<file path="src/rtl/gate_bank_scheduler_if.sv">
// Requester and response bundle for the shared gate-bank scheduler.
// Per-requester fields are packed side by side, requester i in slice i.
interface gate_bank_scheduler_if #(
    parameter int NUM_REQ = 4,
    parameter int WIDTH   = 8
);
    localparam int IW = $clog2(NUM_REQ);

    logic [NUM_REQ-1:0]       req_valid;
    logic [NUM_REQ-1:0]       req_ready;
    logic [3*NUM_REQ-1:0]     req_op;
    logic [WIDTH*NUM_REQ-1:0] req_a;
    logic [WIDTH*NUM_REQ-1:0] req_b;
    logic                     rsp_valid;
    logic                     rsp_ready;
    logic [IW-1:0]            rsp_id;
    logic [WIDTH-1:0]         rsp_data;
    logic                     rsp_err;

    modport master (
        output req_valid, req_op, req_a, req_b, rsp_ready,
        input  req_ready, rsp_valid, rsp_id, rsp_data, rsp_err
    );

    modport slave (
        input  req_valid, req_op, req_a, req_b, rsp_ready,
        output req_ready, rsp_valid, rsp_id, rsp_data, rsp_err
    );
endinterface

</file>
<file path="src/rtl/gate_bank_scheduler.sv">
// Round-robin time-sharing of one 1-bit gate bank; operands go through it LSB first, one bit per cycle.
// Response WIDTH+1 cycles after the handshake (1 for illegal ops); one request in flight, RESP holds until rsp_ready.
module gate_bank_scheduler #(
    parameter int NUM_REQ = 4,
    parameter int WIDTH   = 8
) (
    input  logic                 clk,
    input  logic                 reset,
    gate_bank_scheduler_if.slave bus,
    output logic                 gate_A,
    output logic                 gate_B,
    input  logic                 gate_and,
    input  logic                 gate_or,
    input  logic                 gate_nand,
    input  logic                 gate_xor,
    input  logic                 gate_not
);
    localparam int IW = $clog2(NUM_REQ);
    localparam int CW = $clog2(WIDTH + 1);

    typedef enum logic [1:0] {IDLE = 2'd0, SHIFT = 2'd1, RESP = 2'd2} state_t;

    state_t           state, state_n;
    logic [IW-1:0]    rr_ptr, grant, id_q;
    logic [IW:0]      cand;
    logic             found, illegal, gate_bit, err_q;
    logic [2:0]       sel_op, op_q;
    logic [WIDTH-1:0] sel_a, sel_b, a_sh, b_sh, res, res_n;
    logic [CW-1:0]    bit_cnt;

    // Walk downward so the closest valid index at or after rr_ptr wins last.
    always_comb begin
        found = |bus.req_valid;
        grant = '0;
        cand  = '0;
        for (int i = NUM_REQ - 1; i >= 0; i--) begin
            cand = {1'b0, rr_ptr} + (IW+1)'(i);
            if (cand >= (IW+1)'(NUM_REQ))
                cand = cand - (IW+1)'(NUM_REQ);
            if (bus.req_valid[cand[IW-1:0]])
                grant = cand[IW-1:0];
        end
    end

    always_comb begin
        sel_op = '0;
        sel_a  = '0;
        sel_b  = '0;
        for (int i = 0; i < NUM_REQ; i++) begin
            if (grant == IW'(i)) begin
                sel_op = bus.req_op[3*i +: 3];
                sel_a  = bus.req_a[WIDTH*i +: WIDTH];
                sel_b  = bus.req_b[WIDTH*i +: WIDTH];
            end
        end
        illegal = (sel_op > 3'd4);
    end

    always_comb begin
        case (op_q)
            3'd0:    gate_bit = gate_and;
            3'd1:    gate_bit = gate_or;
            3'd2:    gate_bit = gate_nand;
            3'd3:    gate_bit = gate_xor;
            default: gate_bit = gate_not;
        endcase
        res_n = (res >> 1) | (WIDTH'(gate_bit) << (WIDTH - 1));
    end

    always_ff @(posedge clk) begin
        if (reset)
            state <= IDLE;
        else
            state <= state_n;
    end

    always_comb begin
        state_n = state;
        case (state)
            IDLE:    if (found) state_n = illegal ? RESP : SHIFT;
            SHIFT:   if (bit_cnt == CW'(WIDTH - 1)) state_n = RESP;
            RESP:    if (bus.rsp_ready) state_n = IDLE;
            default: state_n = IDLE;
        endcase
    end

    always_ff @(posedge clk) begin
        if (reset) begin
            rr_ptr  <= '0;
            id_q    <= '0;
            op_q    <= '0;
            a_sh    <= '0;
            b_sh    <= '0;
            res     <= '0;
            bit_cnt <= '0;
            err_q   <= 1'b0;
        end else if (state == IDLE && found) begin
            id_q    <= grant;
            op_q    <= sel_op;
            a_sh    <= sel_a;
            b_sh    <= sel_b;
            res     <= '0;
            bit_cnt <= '0;
            err_q   <= illegal;
            rr_ptr  <= (grant == IW'(NUM_REQ - 1)) ? '0 : grant + IW'(1);
        end else if (state == SHIFT) begin
            a_sh    <= a_sh >> 1;
            b_sh    <= b_sh >> 1;
            res     <= res_n;
            bit_cnt <= bit_cnt + CW'(1);
        end
    end

    // Response fields are forced to zero outside RESP so partial shift results never leak out.
    always_comb begin
        bus.req_ready = '0;
        if (state == IDLE && found && !reset)
            bus.req_ready[grant] = 1'b1;
        gate_A        = (state == SHIFT) & a_sh[0];
        gate_B        = (state == SHIFT) & b_sh[0];
        bus.rsp_valid = (state == RESP);
        bus.rsp_id    = (state == RESP) ? id_q : '0;
        bus.rsp_data  = (state == RESP) ? res : '0;
        bus.rsp_err   = (state == RESP) & err_q;
    end
endmodule

</file>
<file path="src/flat_wrapper.sv">
// flat-port wrapper written by rule: the top's interface ports become plain ports
module gate_bank_scheduler_flat 
#(
    parameter int NUM_REQ = 4,
    parameter int WIDTH   = 8
)
  (clk, reset, gate_A, gate_B, gate_and, gate_or, gate_nand, gate_xor, gate_not, bus_req_valid, bus_req_op, bus_req_a, bus_req_b, bus_rsp_ready, bus_req_ready, bus_rsp_valid, bus_rsp_id, bus_rsp_data, bus_rsp_err);
  gate_bank_scheduler_if #(.NUM_REQ(NUM_REQ), .WIDTH(WIDTH)) bus_i ();
  input  logic clk;
  input  logic reset;
  output logic gate_A;
  output logic gate_B;
  input  logic gate_and;
  input  logic gate_or;
  input  logic gate_nand;
  input  logic gate_xor;
  input  logic gate_not;
  input wire logic [$bits(bus_i.req_valid)-1:0] bus_req_valid;
  input wire logic [$bits(bus_i.req_op)-1:0] bus_req_op;
  input wire logic [$bits(bus_i.req_a)-1:0] bus_req_a;
  input wire logic [$bits(bus_i.req_b)-1:0] bus_req_b;
  input wire logic [$bits(bus_i.rsp_ready)-1:0] bus_rsp_ready;
  output wire logic [$bits(bus_i.req_ready)-1:0] bus_req_ready;
  output wire logic [$bits(bus_i.rsp_valid)-1:0] bus_rsp_valid;
  output wire logic [$bits(bus_i.rsp_id)-1:0] bus_rsp_id;
  output wire logic [$bits(bus_i.rsp_data)-1:0] bus_rsp_data;
  output wire logic [$bits(bus_i.rsp_err)-1:0] bus_rsp_err;
  assign bus_i.req_valid = bus_req_valid;
  assign bus_i.req_op = bus_req_op;
  assign bus_i.req_a = bus_req_a;
  assign bus_i.req_b = bus_req_b;
  assign bus_i.rsp_ready = bus_rsp_ready;
  assign bus_req_ready = bus_i.req_ready;
  assign bus_rsp_valid = bus_i.rsp_valid;
  assign bus_rsp_id = bus_i.rsp_id;
  assign bus_rsp_data = bus_i.rsp_data;
  assign bus_rsp_err = bus_i.rsp_err;
  gate_bank_scheduler #(.NUM_REQ(NUM_REQ), .WIDTH(WIDTH)) u_core (.clk(clk), .reset(reset), .bus(bus_i), .gate_A(gate_A), .gate_B(gate_B), .gate_and(gate_and), .gate_or(gate_or), .gate_nand(gate_nand), .gate_xor(gate_xor), .gate_not(gate_not));
endmodule
</file>
<file path="config.mk">
export PLATFORM = ihp-sg13g2
export DESIGN_NAME = gate_bank_scheduler_flat
export DESIGN_NICKNAME = d
export VERILOG_FILES = /design/src/rtl/gate_bank_scheduler_if.sv /design/src/rtl/gate_bank_scheduler.sv /design/src/flat_wrapper.sv
export SDC_FILE = /design/constraint.sdc
export NUM_CORES = 1
export LEC_CHECK = 0
export ABC_CLOCK_PERIOD_IN_PS = 1480
export BUFFER_PORTS_ARGS = -buffer_cell sg13g2_buf_2
export CAP_MARGIN = 15
export CORE_MARGIN = 22
export CORE_UTILIZATION = 30
export DETAILED_ROUTE_END_ITERATION = 12
export PLACE_DENSITY_LB_ADDON = 0.15
export SLEW_MARGIN = 5
export SYNTH_ARGS = -nofsm -noshare
export SYNTH_HDL_FRONTEND = slang
export SYNTH_SLANG_ARGS = --single-unit
</file>
<file path="constraint.sdc">
create_clock -name clk -period 1.48 [get_ports clk]
set_clock_uncertainty 0.05 [all_clocks]
set_input_delay 0.074 -clock clk [delete_from_list [all_inputs] [get_ports clk]]
set_output_delay 0.074 -clock clk [all_outputs]
set_load 0.01 [all_outputs]
</file>
==> results.sh, run 1 <==
export IMPL_slowest_delay_ps=250
export IMPL_yosys_area_top_type="dfrbpq_1"
export IMPL_antenna_found_initial=0
export IMPL_slowest_stage="mux4_1"
export IMPL_relSlewSlack_pct=82.3
export IMPL_synthTopCellsByArea="dfrbpq_1, mux4_1, nand2_1, nor2_1, a21oi_1"
export IMPL_first_global_vias=2433
export IMPL_syn_to_final_growth_pct=34.1
export IMPL_drtIter0Drc=82
export IMPL_clk_path_buf_depth=2
export IMPL_gp_congestion=0.569
export IMPL_num_rows=31
export IMPL_core_area_sq_um=14200
export IMPL_fmax_ghz=0.714
export IMPL_nFillCells=938
export IMPL_num_io_pins=106
export IMPL_synth_seq_cells=38
export IMPL_synth_flop_cell="dfrbpq_1"
export IMPL_holdWs_ps=49.3
export IMPL_grt_max_degree=9
export IMPL_portBuffers=105
export IMPL_grt_pass1_wl_mm=16.4
export IMPL_ir_drop_mv=6.35
export IMPL_drc=0
export IMPL_critPathBufInv=1
export IMPL_arrival_ps=1440
export IMPL_post_synth_top_count_cell="nand2_1"
export IMPL_via_per_inst=5.17
export IMPL_grt_usage_pct=5.52
export IMPL_dieArea_sq_um=27400
export IMPL_synth_common_cells="nand2_1, dfrbpq_1, nor2_1, a21oi_1, mux4_1"
export IMPL_clk_pin_slew_worst_paths_ps=50
export IMPL_wire_per_inst_um=25.4
export IMPL_crit_path_cell_trace="mux2_1 -> a221oi_1 -> buf_4 -> mux4_1 -> or2_1 -> a221oi_1"
export IMPL_syn_inst=257
export IMPL_drv_fanout=0
export IMPL_drtAntennaViolNets=0
export IMPL_htreeDepth=3
export IMPL_hold_class="in -> reg"
export IMPL_p_leak_nw=539
export IMPL_nWellTaps=0
export IMPL_cts_sinks=38
export IMPL_rsz0062_at_grt="false"
export IMPL_critPathLaunchType="flop"
export IMPL_antenna_cells=0
export IMPL_power_density_nw_per_um2=689
export IMPL_ys_warnings_count=1
export IMPL_root_buffer="buf_4"
export IMPL_clk_latency_ps=230
export IMPL_cp_top_family="multiplexers"
export IMPL_ys_types=29
export IMPL_worst_slew_pin_slew_ps=443
export IMPL_crit_fanout=4
export IMPL_setup_violations=0
export IMPL_syn_area_sq_um=4430
export IMPL_drv_cap=0
export IMPL_routed_wl_mm=10.8
export IMPL_hold_viol_final=0
export IMPL_status="complete, no violations"
export IMPL_initial_core_util_pct=31.1
export IMPL_cts_tree="done"
export IMPL_period_share_pct=94.7
export IMPL_worstSetupPathType="reg -> reg"
export IMPL_final_max_slew_viol_count=0
export IMPL_critPathCaptureType="flop"
export IMPL_vias=2199
export IMPL_layout_drive_gt1_share_pct=30.8
export IMPL_overflow=0
export IMPL_period_needed_ps=1400
export IMPL_fp_dieW_um=166
export IMPL_required_ps=1520
export IMPL_first_pass_iters=4
export IMPL_reg2reg_slack_ps=80
export IMPL_fp_dieH_um=166
export IMPL_dpl_hpwl_mm=9.09
export IMPL_power_total_w=0.00410
export IMPL_tns_ps=0
export IMPL_seq_area_frac_synth_pct=42.0
export IMPL_nets=513
export IMPL_synth_area_per_cell_sq_um=17.2
export IMPL_numCtsBuffers=9
export IMPL_cp_common_cell="a221oi_1"
export IMPL_synth_top_area_share_pct=42.0
==> kinds of logic after synthesis <==
group	count (synthesis)	synth area share [%]
flip-flops	38	42.0
AND/OR/NAND/NOR	123	22.8
other	1	0.164
XOR/XNOR	5	1.64
buffers and inverters	25	6.22
multiplexers	22	18.0
AO/OA/AOI/OAI	43	9.17
==> sequential cells by signal, indices dropped and copies added (netlist names) <==
register and count:
u_core.err_q 1, u_core.id_q 2, u_core.res 8, u_core.rr_ptr 2
u_core.b_sh 8, u_core.op_q 3, u_core.state 2, u_core.a_sh 8
u_core.bit_cnt 4
==> layout make-up <==
type                            instances  area (sq um)  area share (%)
Clock buffer                            9           131            2.20
Tie cell                               38           276            4.64
Multi-Input combinational cell        193          2310            38.9
Clock inverter                          2          10.9           0.183
Sequential cell                        38          1860            31.3
Inverter                                5          27.2           0.458
Timing Repair Buffer                  140          1320            22.3
==> through the flow <==
| stage | instances | setup slack (ps) | utilization [%] | instance area, sq um |
|---|---|---|---|---|
| finish | 425 | 79.1 | 41.8 | 5950 |
| global route | 425 | 9.41 | 41.8 | 5950 |
| CTS | 420 | 16.6 | 41.2 | 5870 |
| detailed placement | 408 | 47.8 | 40.1 | 5700 |
| global placement | 408 | 85.2 | 40.1 | 5700 |
| floorplan | 294 | 155 | - | 4700 |
==> worst paths after layout <==
path                     from               to  depth (start not counted)
max          u_core.rr_ptr[1]  u_core.state[0]                          6
min             bus_rsp_ready  u_core.state[1]                          4
max reg2reg  u_core.rr_ptr[1]  u_core.state[0]                          6
min reg2reg      u_core.err_q     u_core.err_q                          2
==> placed cells by master (no fill, tap or decap), drive strengths merged <==
cell         instances
nand2               40
and2                14
xor2                 3
mux4                20
or2                  1
nand3                5
o21ai               15
tiehi               38
or3                  1
xnor2                2
nor3                13
nand2b               1
dfrbpq              38
and3                 2
nor2                35
a21oi               25
nand4                2
nor4                 3
inv                  7
nor2b                6
buf                148
a221oi               3
mux2                 2
dlygate4sd3          1
==> report_power, final <==
part           total, W  internal (W)  switching [W]
sequential      0.00194       0.00182       0.000114
clock          0.000470      0.000227       0.000242
combinational   0.00169      0.000874       0.000818
total           0.00410       0.00292        0.00117
==> routing by layer <==
| layer | up-vias | wire length (um) | part of all wire [%] | global-route usage (%) |
|---|---|---|---|---|
| Metal5 | - | 0 | 0 | 0 |
| Metal4 | 0 | 61 | 0.56 | 0 |
| Metal3 | 8 | 4540 | 42 | 8.67 |
| Metal2 | 942 | 6210 | 57 | 14.0 |
| Metal1 | 1249 | - | - | - |
==> tightest hold or removal path: cells and delay by family <==
kind | cells | cell delay, ps
AOI/OAI and AO/OA | 2 | 120
and+or+nand+nor | 1 | 40
buffers and inverters | 1 | 60
==> timing repair <==
action	CTS	global route
endpoints found under the setup margin	2	9
hold buffers	1	0
resized for setup	1	4
endpoints found under the hold margin	1	0
gates cloned	0	0
pin swaps	0	4
setup buffers	0	5
No activity file was read; power rests on OpenSTA's default activity.
==> run 2: changes to the inputs <==
--- a/config.mk
+++ b/config.mk
@@ -9,7 +9,7 @@
 export BUFFER_PORTS_ARGS = -buffer_cell sg13g2_buf_2
 export CAP_MARGIN = 15
 export CORE_MARGIN = 22
-export CORE_UTILIZATION = 30
+export CORE_UTILIZATION = 34
 export DETAILED_ROUTE_END_ITERATION = 12
 export PLACE_DENSITY_LB_ADDON = 0.15
 export SLEW_MARGIN = 5
==> run 2 against run 1 <==
Compared with the run above: register-to-register slack worse by 50 ps; routed wire length increased by 0.86%; critical path depth grew 1; sequential share of layout area is 0.22 points higher; worst hold slack got worse by 2.4 ps; first-iteration DRC count is 4.9% lower; final cell count did not move; via count is 2.0% higher; combinational power shrank 2%; core utilization rose by 4.0 points; highest routed layer unchanged.
==> results.sh, run 2 (same netlist as run 1, synthesis figures left out) <==
export IMPL_layout_drive_gt1_share_pct=30.6
export IMPL_period_needed_ps=1450
export IMPL_antenna_found_initial=0
export IMPL_crit_path_cell_trace="mux2_1 -> a221oi_1 -> buf_2 -> buf_8 -> mux4_1 -> or2_1 -> a221oi_1"
export IMPL_clk_path_buf_depth=2
export IMPL_drtIter0Drc=78
export IMPL_numCtsBuffers=9
export IMPL_num_rows=30
export IMPL_cts_sinks=38
export IMPL_vias=2244
export IMPL_critPathBufInv=2
export IMPL_clk_pin_slew_worst_paths_ps=50
export IMPL_critPathCaptureType="flop"
export IMPL_cts_tree="done"
export IMPL_htreeDepth=3
export IMPL_hold_class="in -> reg"
export IMPL_initial_core_util_pct=34.4
export IMPL_routed_wl_mm=10.9
export IMPL_slowest_delay_ps=240
export IMPL_clk_latency_ps=230
export IMPL_worstSetupPathType="reg -> reg"
export IMPL_setup_violations=0
export IMPL_nets=513
export IMPL_fp_dieH_um=158
export IMPL_overflow=0
export IMPL_rsz0062_at_grt="true"
export IMPL_ir_drop_mv=8.62
export IMPL_antenna_cells=0
export IMPL_critPathLaunchType="flop"
export IMPL_place_ws_ps=40.8
export IMPL_drtAntennaViolNets=0
export IMPL_gp_congestion=0.574
export IMPL_first_pass_iters=5
export IMPL_fmax_ghz=0.690
export IMPL_crit_fanout=4
export IMPL_drv_fanout=0
export IMPL_largestRegisters="u_core.a_sh: 8 flops, u_core.b_sh: 8 flops, u_core.res: 8 flops"
export IMPL_holdWs_ps=46.9
export IMPL_drc=0
export IMPL_dpl_hpwl_mm=9.00
export IMPL_wl_metal4_um=52
export IMPL_layout_commonest_cell="buf_2"
export IMPL_mostFrequentLayoutCells="buf_2, nand2_1, tiehi, dfrbpq_1, nor2_1"
export IMPL_metal3_length_mm=4.69
export IMPL_hold_viol_final=0
export IMPL_setup_ws_ps=30.1
export IMPL_p_leak_nw=458
export IMPL_drv_cap=0
export IMPL_period_share_pct=98.0
export IMPL_grt_usage_pct=6.08
export IMPL_syn_to_final_growth_pct=33.2
export IMPL_via_per_inst=5.28
export IMPL_fp_dieW_um=158
export IMPL_nFillCells=830
export IMPL_num_io_pins=106
export IMPL_grt_pass1_wl_mm=16.3
export IMPL_cp_top_family="multiplexers"
export IMPL_power_density_nw_per_um2=689
export IMPL_arrival_ps=1500
export IMPL_root_buffer="buf_4"
export IMPL_status="complete, no violations"
export IMPL_required_ps=1530
export IMPL_worst_slew_pin_slew_ps=360
export IMPL_wl_metal2_mm=6.16
export IMPL_final_max_slew_viol_count=0
export IMPL_portBuffers=105
export IMPL_slowest_stage="mux4_1"
export IMPL_wire_per_inst_um=25.6
export IMPL_core_area_sq_um=12900
export IMPL_first_global_vias=2422
export IMPL_nWellTaps=0
export IMPL_dieArea_sq_um=25000
export IMPL_grt_max_degree=9
export IMPL_relSlewSlack_pct=85.7
export IMPL_utilization_pct=45.8
export IMPL_cp_common_cell="a221oi_1"
export IMPL_power_total_w=0.00407
-- run 2: area by class of cell --
class	count	area (sq um)	area share (%)
sequential	38	1860	31.6
inverter	5	27.2	0.461
timing repair buffer	140	1310	22.1
tie	38	276	4.67
clock inverter	2	10.9	0.184
multi-input combinational	193	2290	38.8
clock buffer	9	131	2.21
-- run 2: power by group --
group          internal (W)  switching [W]  total (W)
Sequential          0.00182       0.000119    0.00194
Combinational      0.000853       0.000796    0.00165
Clock              0.000227       0.000251   0.000479
-- run 2: timing repair --
action | 4_1_cts | 5_1_grt
setup buffers | 1 | 2
pin swaps | 0 | 2
hold buffers | 1 | 0
setup endpoints to repair | 2 | 17
hold endpoints to repair | 1 | 0
resized for setup | 1 | 8
-- run 2: path summary, 6_finish.rpt --
check,startpoint,slack (ps),depth (start not counted),endpoint
max,u_core.rr_ptr[1],30,7,u_core.state[0]
min,bus_rsp_ready,50,4,u_core.state[1]
max reg2reg,u_core.rr_ptr[1],30,7,u_core.state[0]
min reg2reg,u_core.err_q,240,2,u_core.err_q
-- run 2: layer usage --
metal	global-route usage, %	up-vias	share of wire [%]
Metal1	-	1252	-
Metal2	15.5	976	56
Metal3	9.50	16	43
Metal4	0	0	0.48
Metal5	0	-	0
-- run 2: worst register-to-register path, delay by kind of cell (launching register included) --
family,cells,stage delay (ps)
compound gates,2,300
mux,2,410
buf+inv,2,240
simple gates,1,120
flops,1,210
-- run 2: metrics by stage --
| stage | instances | area (sq um) | TNS (ps) |
|---|---|---|---|
| finish | 425 | 5900 | 0 |
| global route | 425 | 5900 | -129 |
| CTS | 423 | 5870 | 0 |
| detailed placement | 410 | 5680 | 0 |
| global placement | 410 | 5680 | 0 |
| floorplan | 294 | 4700 | 0 |
==> run 3: changes to the inputs <==
==> constraint.sdc (replaced) <==
create_clock -name clk -period 1.48 [get_ports clk]
set_clock_uncertainty 0.05 [all_clocks]
set_input_delay 0.148 -clock clk [delete_from_list [all_inputs] [get_ports clk]]
set_output_delay 0.148 -clock clk [all_outputs]
set_load 0.01 [all_outputs]
==> run 3 against run 2 <==
Compared with the run above: core utilization fell by 0.25 points; highest routed layer unchanged; sequential share of layout area increased by 0.18 points; cell area is 0.55% lower; count of clock-buffer cells in the layout stayed put; final cell count shrank 0.24%; combinational power is essentially flat; critical path depth shrank 1; first-iteration DRC count increased by 36%; total power down 0.50%; flip-flop and latch count unchanged; die area unchanged.
==> results.sh, run 3 (same netlist as run 1, synthesis figures left out) <==
export IMPL_status="complete, no violations"
export IMPL_setup_violations=0
export IMPL_p_leak_nw=461
export IMPL_num_rows=30
export IMPL_worst_slew_pin_slew_ps=214
export IMPL_initial_core_util_pct=34.4
export IMPL_maxUsedRoutingLayer="Metal4"
export IMPL_antenna_found_initial=0
export IMPL_nFillCells=818
export IMPL_period_needed_ps=1410
export IMPL_drtIter0Drc=106
export IMPL_final_max_slew_viol_count=0
export IMPL_final_cell_count_no_fill=424
export IMPL_layout_commonest_cell="buf_2"
export IMPL_relSlewSlack_pct=91.5
export IMPL_cts_hold_fix_buffers=0
export IMPL_portBuffers=105
export IMPL_hold_viol_final=0
export IMPL_worstSetupPathType="reg -> reg"
export IMPL_antenna_cells=0
export IMPL_dieArea_sq_um=25000
export IMPL_hold_class="in -> reg"
export IMPL_ir_drop_mv=7.10
export IMPL_vias=2256
export IMPL_dpl_hpwl_mm=8.89
export IMPL_grt_pass1_wl_mm=16.2
export IMPL_cts_sinks=38
export IMPL_drv_fanout=0
export IMPL_critPathLaunchType="flop"
export IMPL_clk_latency_ps=230
export IMPL_fp_dieW_um=158
export IMPL_arrival_ps=1450
export IMPL_mostFrequentLayoutCells="buf_2, nand2_1, tiehi, dfrbpq_1, nor2_1"
export IMPL_metal3_length_mm=4.78
export IMPL_overflow=0
export IMPL_fp_dieH_um=158
export IMPL_core_area_sq_um=12900
export IMPL_gp_congestion=0.564
export IMPL_numCtsBuffers=9
export IMPL_nWellTaps=0
export IMPL_drv_cap=0
export IMPL_required_ps=1520
export IMPL_reg2regPathDepth=6
export IMPL_via_per_inst=5.32
export IMPL_wl_metal4_um=59
export IMPL_period_share_pct=95.0
export IMPL_largestRegisters="u_core.a_sh: 8 flops, u_core.b_sh: 8 flops, u_core.res: 8 flops"
export IMPL_routed_wl_mm=10.7
export IMPL_layout_drive_gt1_share_pct=30.0
export IMPL_cts_tree="done"
export IMPL_hold_depth=2
export IMPL_holdWs_ps=36.6
export IMPL_power_density_nw_per_um2=689
export IMPL_dpl_cell_count=412
export IMPL_syn_to_final_growth_pct=32.5
export IMPL_wl_metal2_mm=5.88
export IMPL_multiInputGateArea_sq_um=2290
export IMPL_root_buffer="buf_4"
export IMPL_drtAntennaViolNets=0
export IMPL_nets=512
export IMPL_htreeDepth=3
export IMPL_clk_pin_slew_worst_paths_ps=40
export IMPL_wire_per_inst_um=25.3
export IMPL_fmax_ghz=0.711
export IMPL_rsz0062_at_grt="true"
export IMPL_first_global_vias=2514
export IMPL_first_pass_iters=5
export IMPL_num_io_pins=106
export IMPL_clk_path_buf_depth=2
export IMPL_grt_max_degree=9
export IMPL_seq_area_sq_um=1860
export IMPL_critPathCaptureType="flop"
export IMPL_grt_usage_pct=5.96
export IMPL_drc=0
export IMPL_crit_fanout=8
[run 3: changes by cell type in the layout (fill, tap and decap cells not counted)]
| cell | change |
|---|---|
| buf_2 | -4 |
| nor2b_1 | -1 |
| dlygate4sd3_1 | -1 |
| or3_2 | -1 |
| or3_1 | +1 |
| buf_1 | +3 |
| buf_8 | -2 |
| nor2b_2 | +1 |
| buf_4 | +3 |
[run 3: layer usage]
layer | GRT usage, % | up-vias
Metal5 | 0 | -
Metal4 | 0 | 0
Metal3 | 9.91 | 10
Metal2 | 14.5 | 1002
Metal1 | - | 1244
[run 3: path summary, 6_finish.rpt]
check	startpoint	to	slack (ps)
setup / recovery	u_core.rr_ptr[1]	u_core.state[0]	70
hold / removal	reset	u_core.op_q[1]	40
setup reg to reg	u_core.rr_ptr[1]	u_core.state[0]	70
hold reg to reg	u_core.err_q	u_core.err_q	240
[run 3: cell type report]
type | count | area share (%)
clock inverters | 2 | 0.185
tie cells | 38 | 4.70
multi-input cells | 193 | 39.0
repair buffers | 139 | 21.7
flip-flops and latches | 38 | 31.7
inverters | 5 | 0.464
clock buffers | 9 | 2.22
[run 3: metrics by stage]
stage               utilization, %  TNS [ps]  worst slack (ps)  power [W]  cell area, sq um
detailed placement            44.2         0              45.2    0.00359              5700
CTS                           45.3         0              32.9    0.00407              5840
floorplan                        -         0               155    0.00317              4700
global route                  45.5     -10.3             -10.3    0.00430              5870
global placement              44.2         0              99.7    0.00358              5700
finish                        45.5         0              74.3    0.00405              5870
[run 3: report_power, final]
| part | internal, W | switching [W] | total, W |
|---|---|---|---|
| registers | 0.00182 | 0.000113 | 0.00193 |
| logic | 0.000842 | 0.000799 | 0.00164 |
| clock network | 0.000227 | 0.000245 | 0.000472 |
[run 3: what timing repair did]
action / in CTS / in global routing
endpoints found under the setup margin: 0 / 10
resized for setup: 0 / 5
hold endpoints to repair: 0 / 0
setup buffers: 0 / 1
[run 3: critical path, stage by stage, from the launching register on]
cell and delay, ps:
dfrbpq_2 200, mux2_1 160, a221oi_1 180, buf_4 180, mux4_1 250, or2_1 110
a221oi_1 130
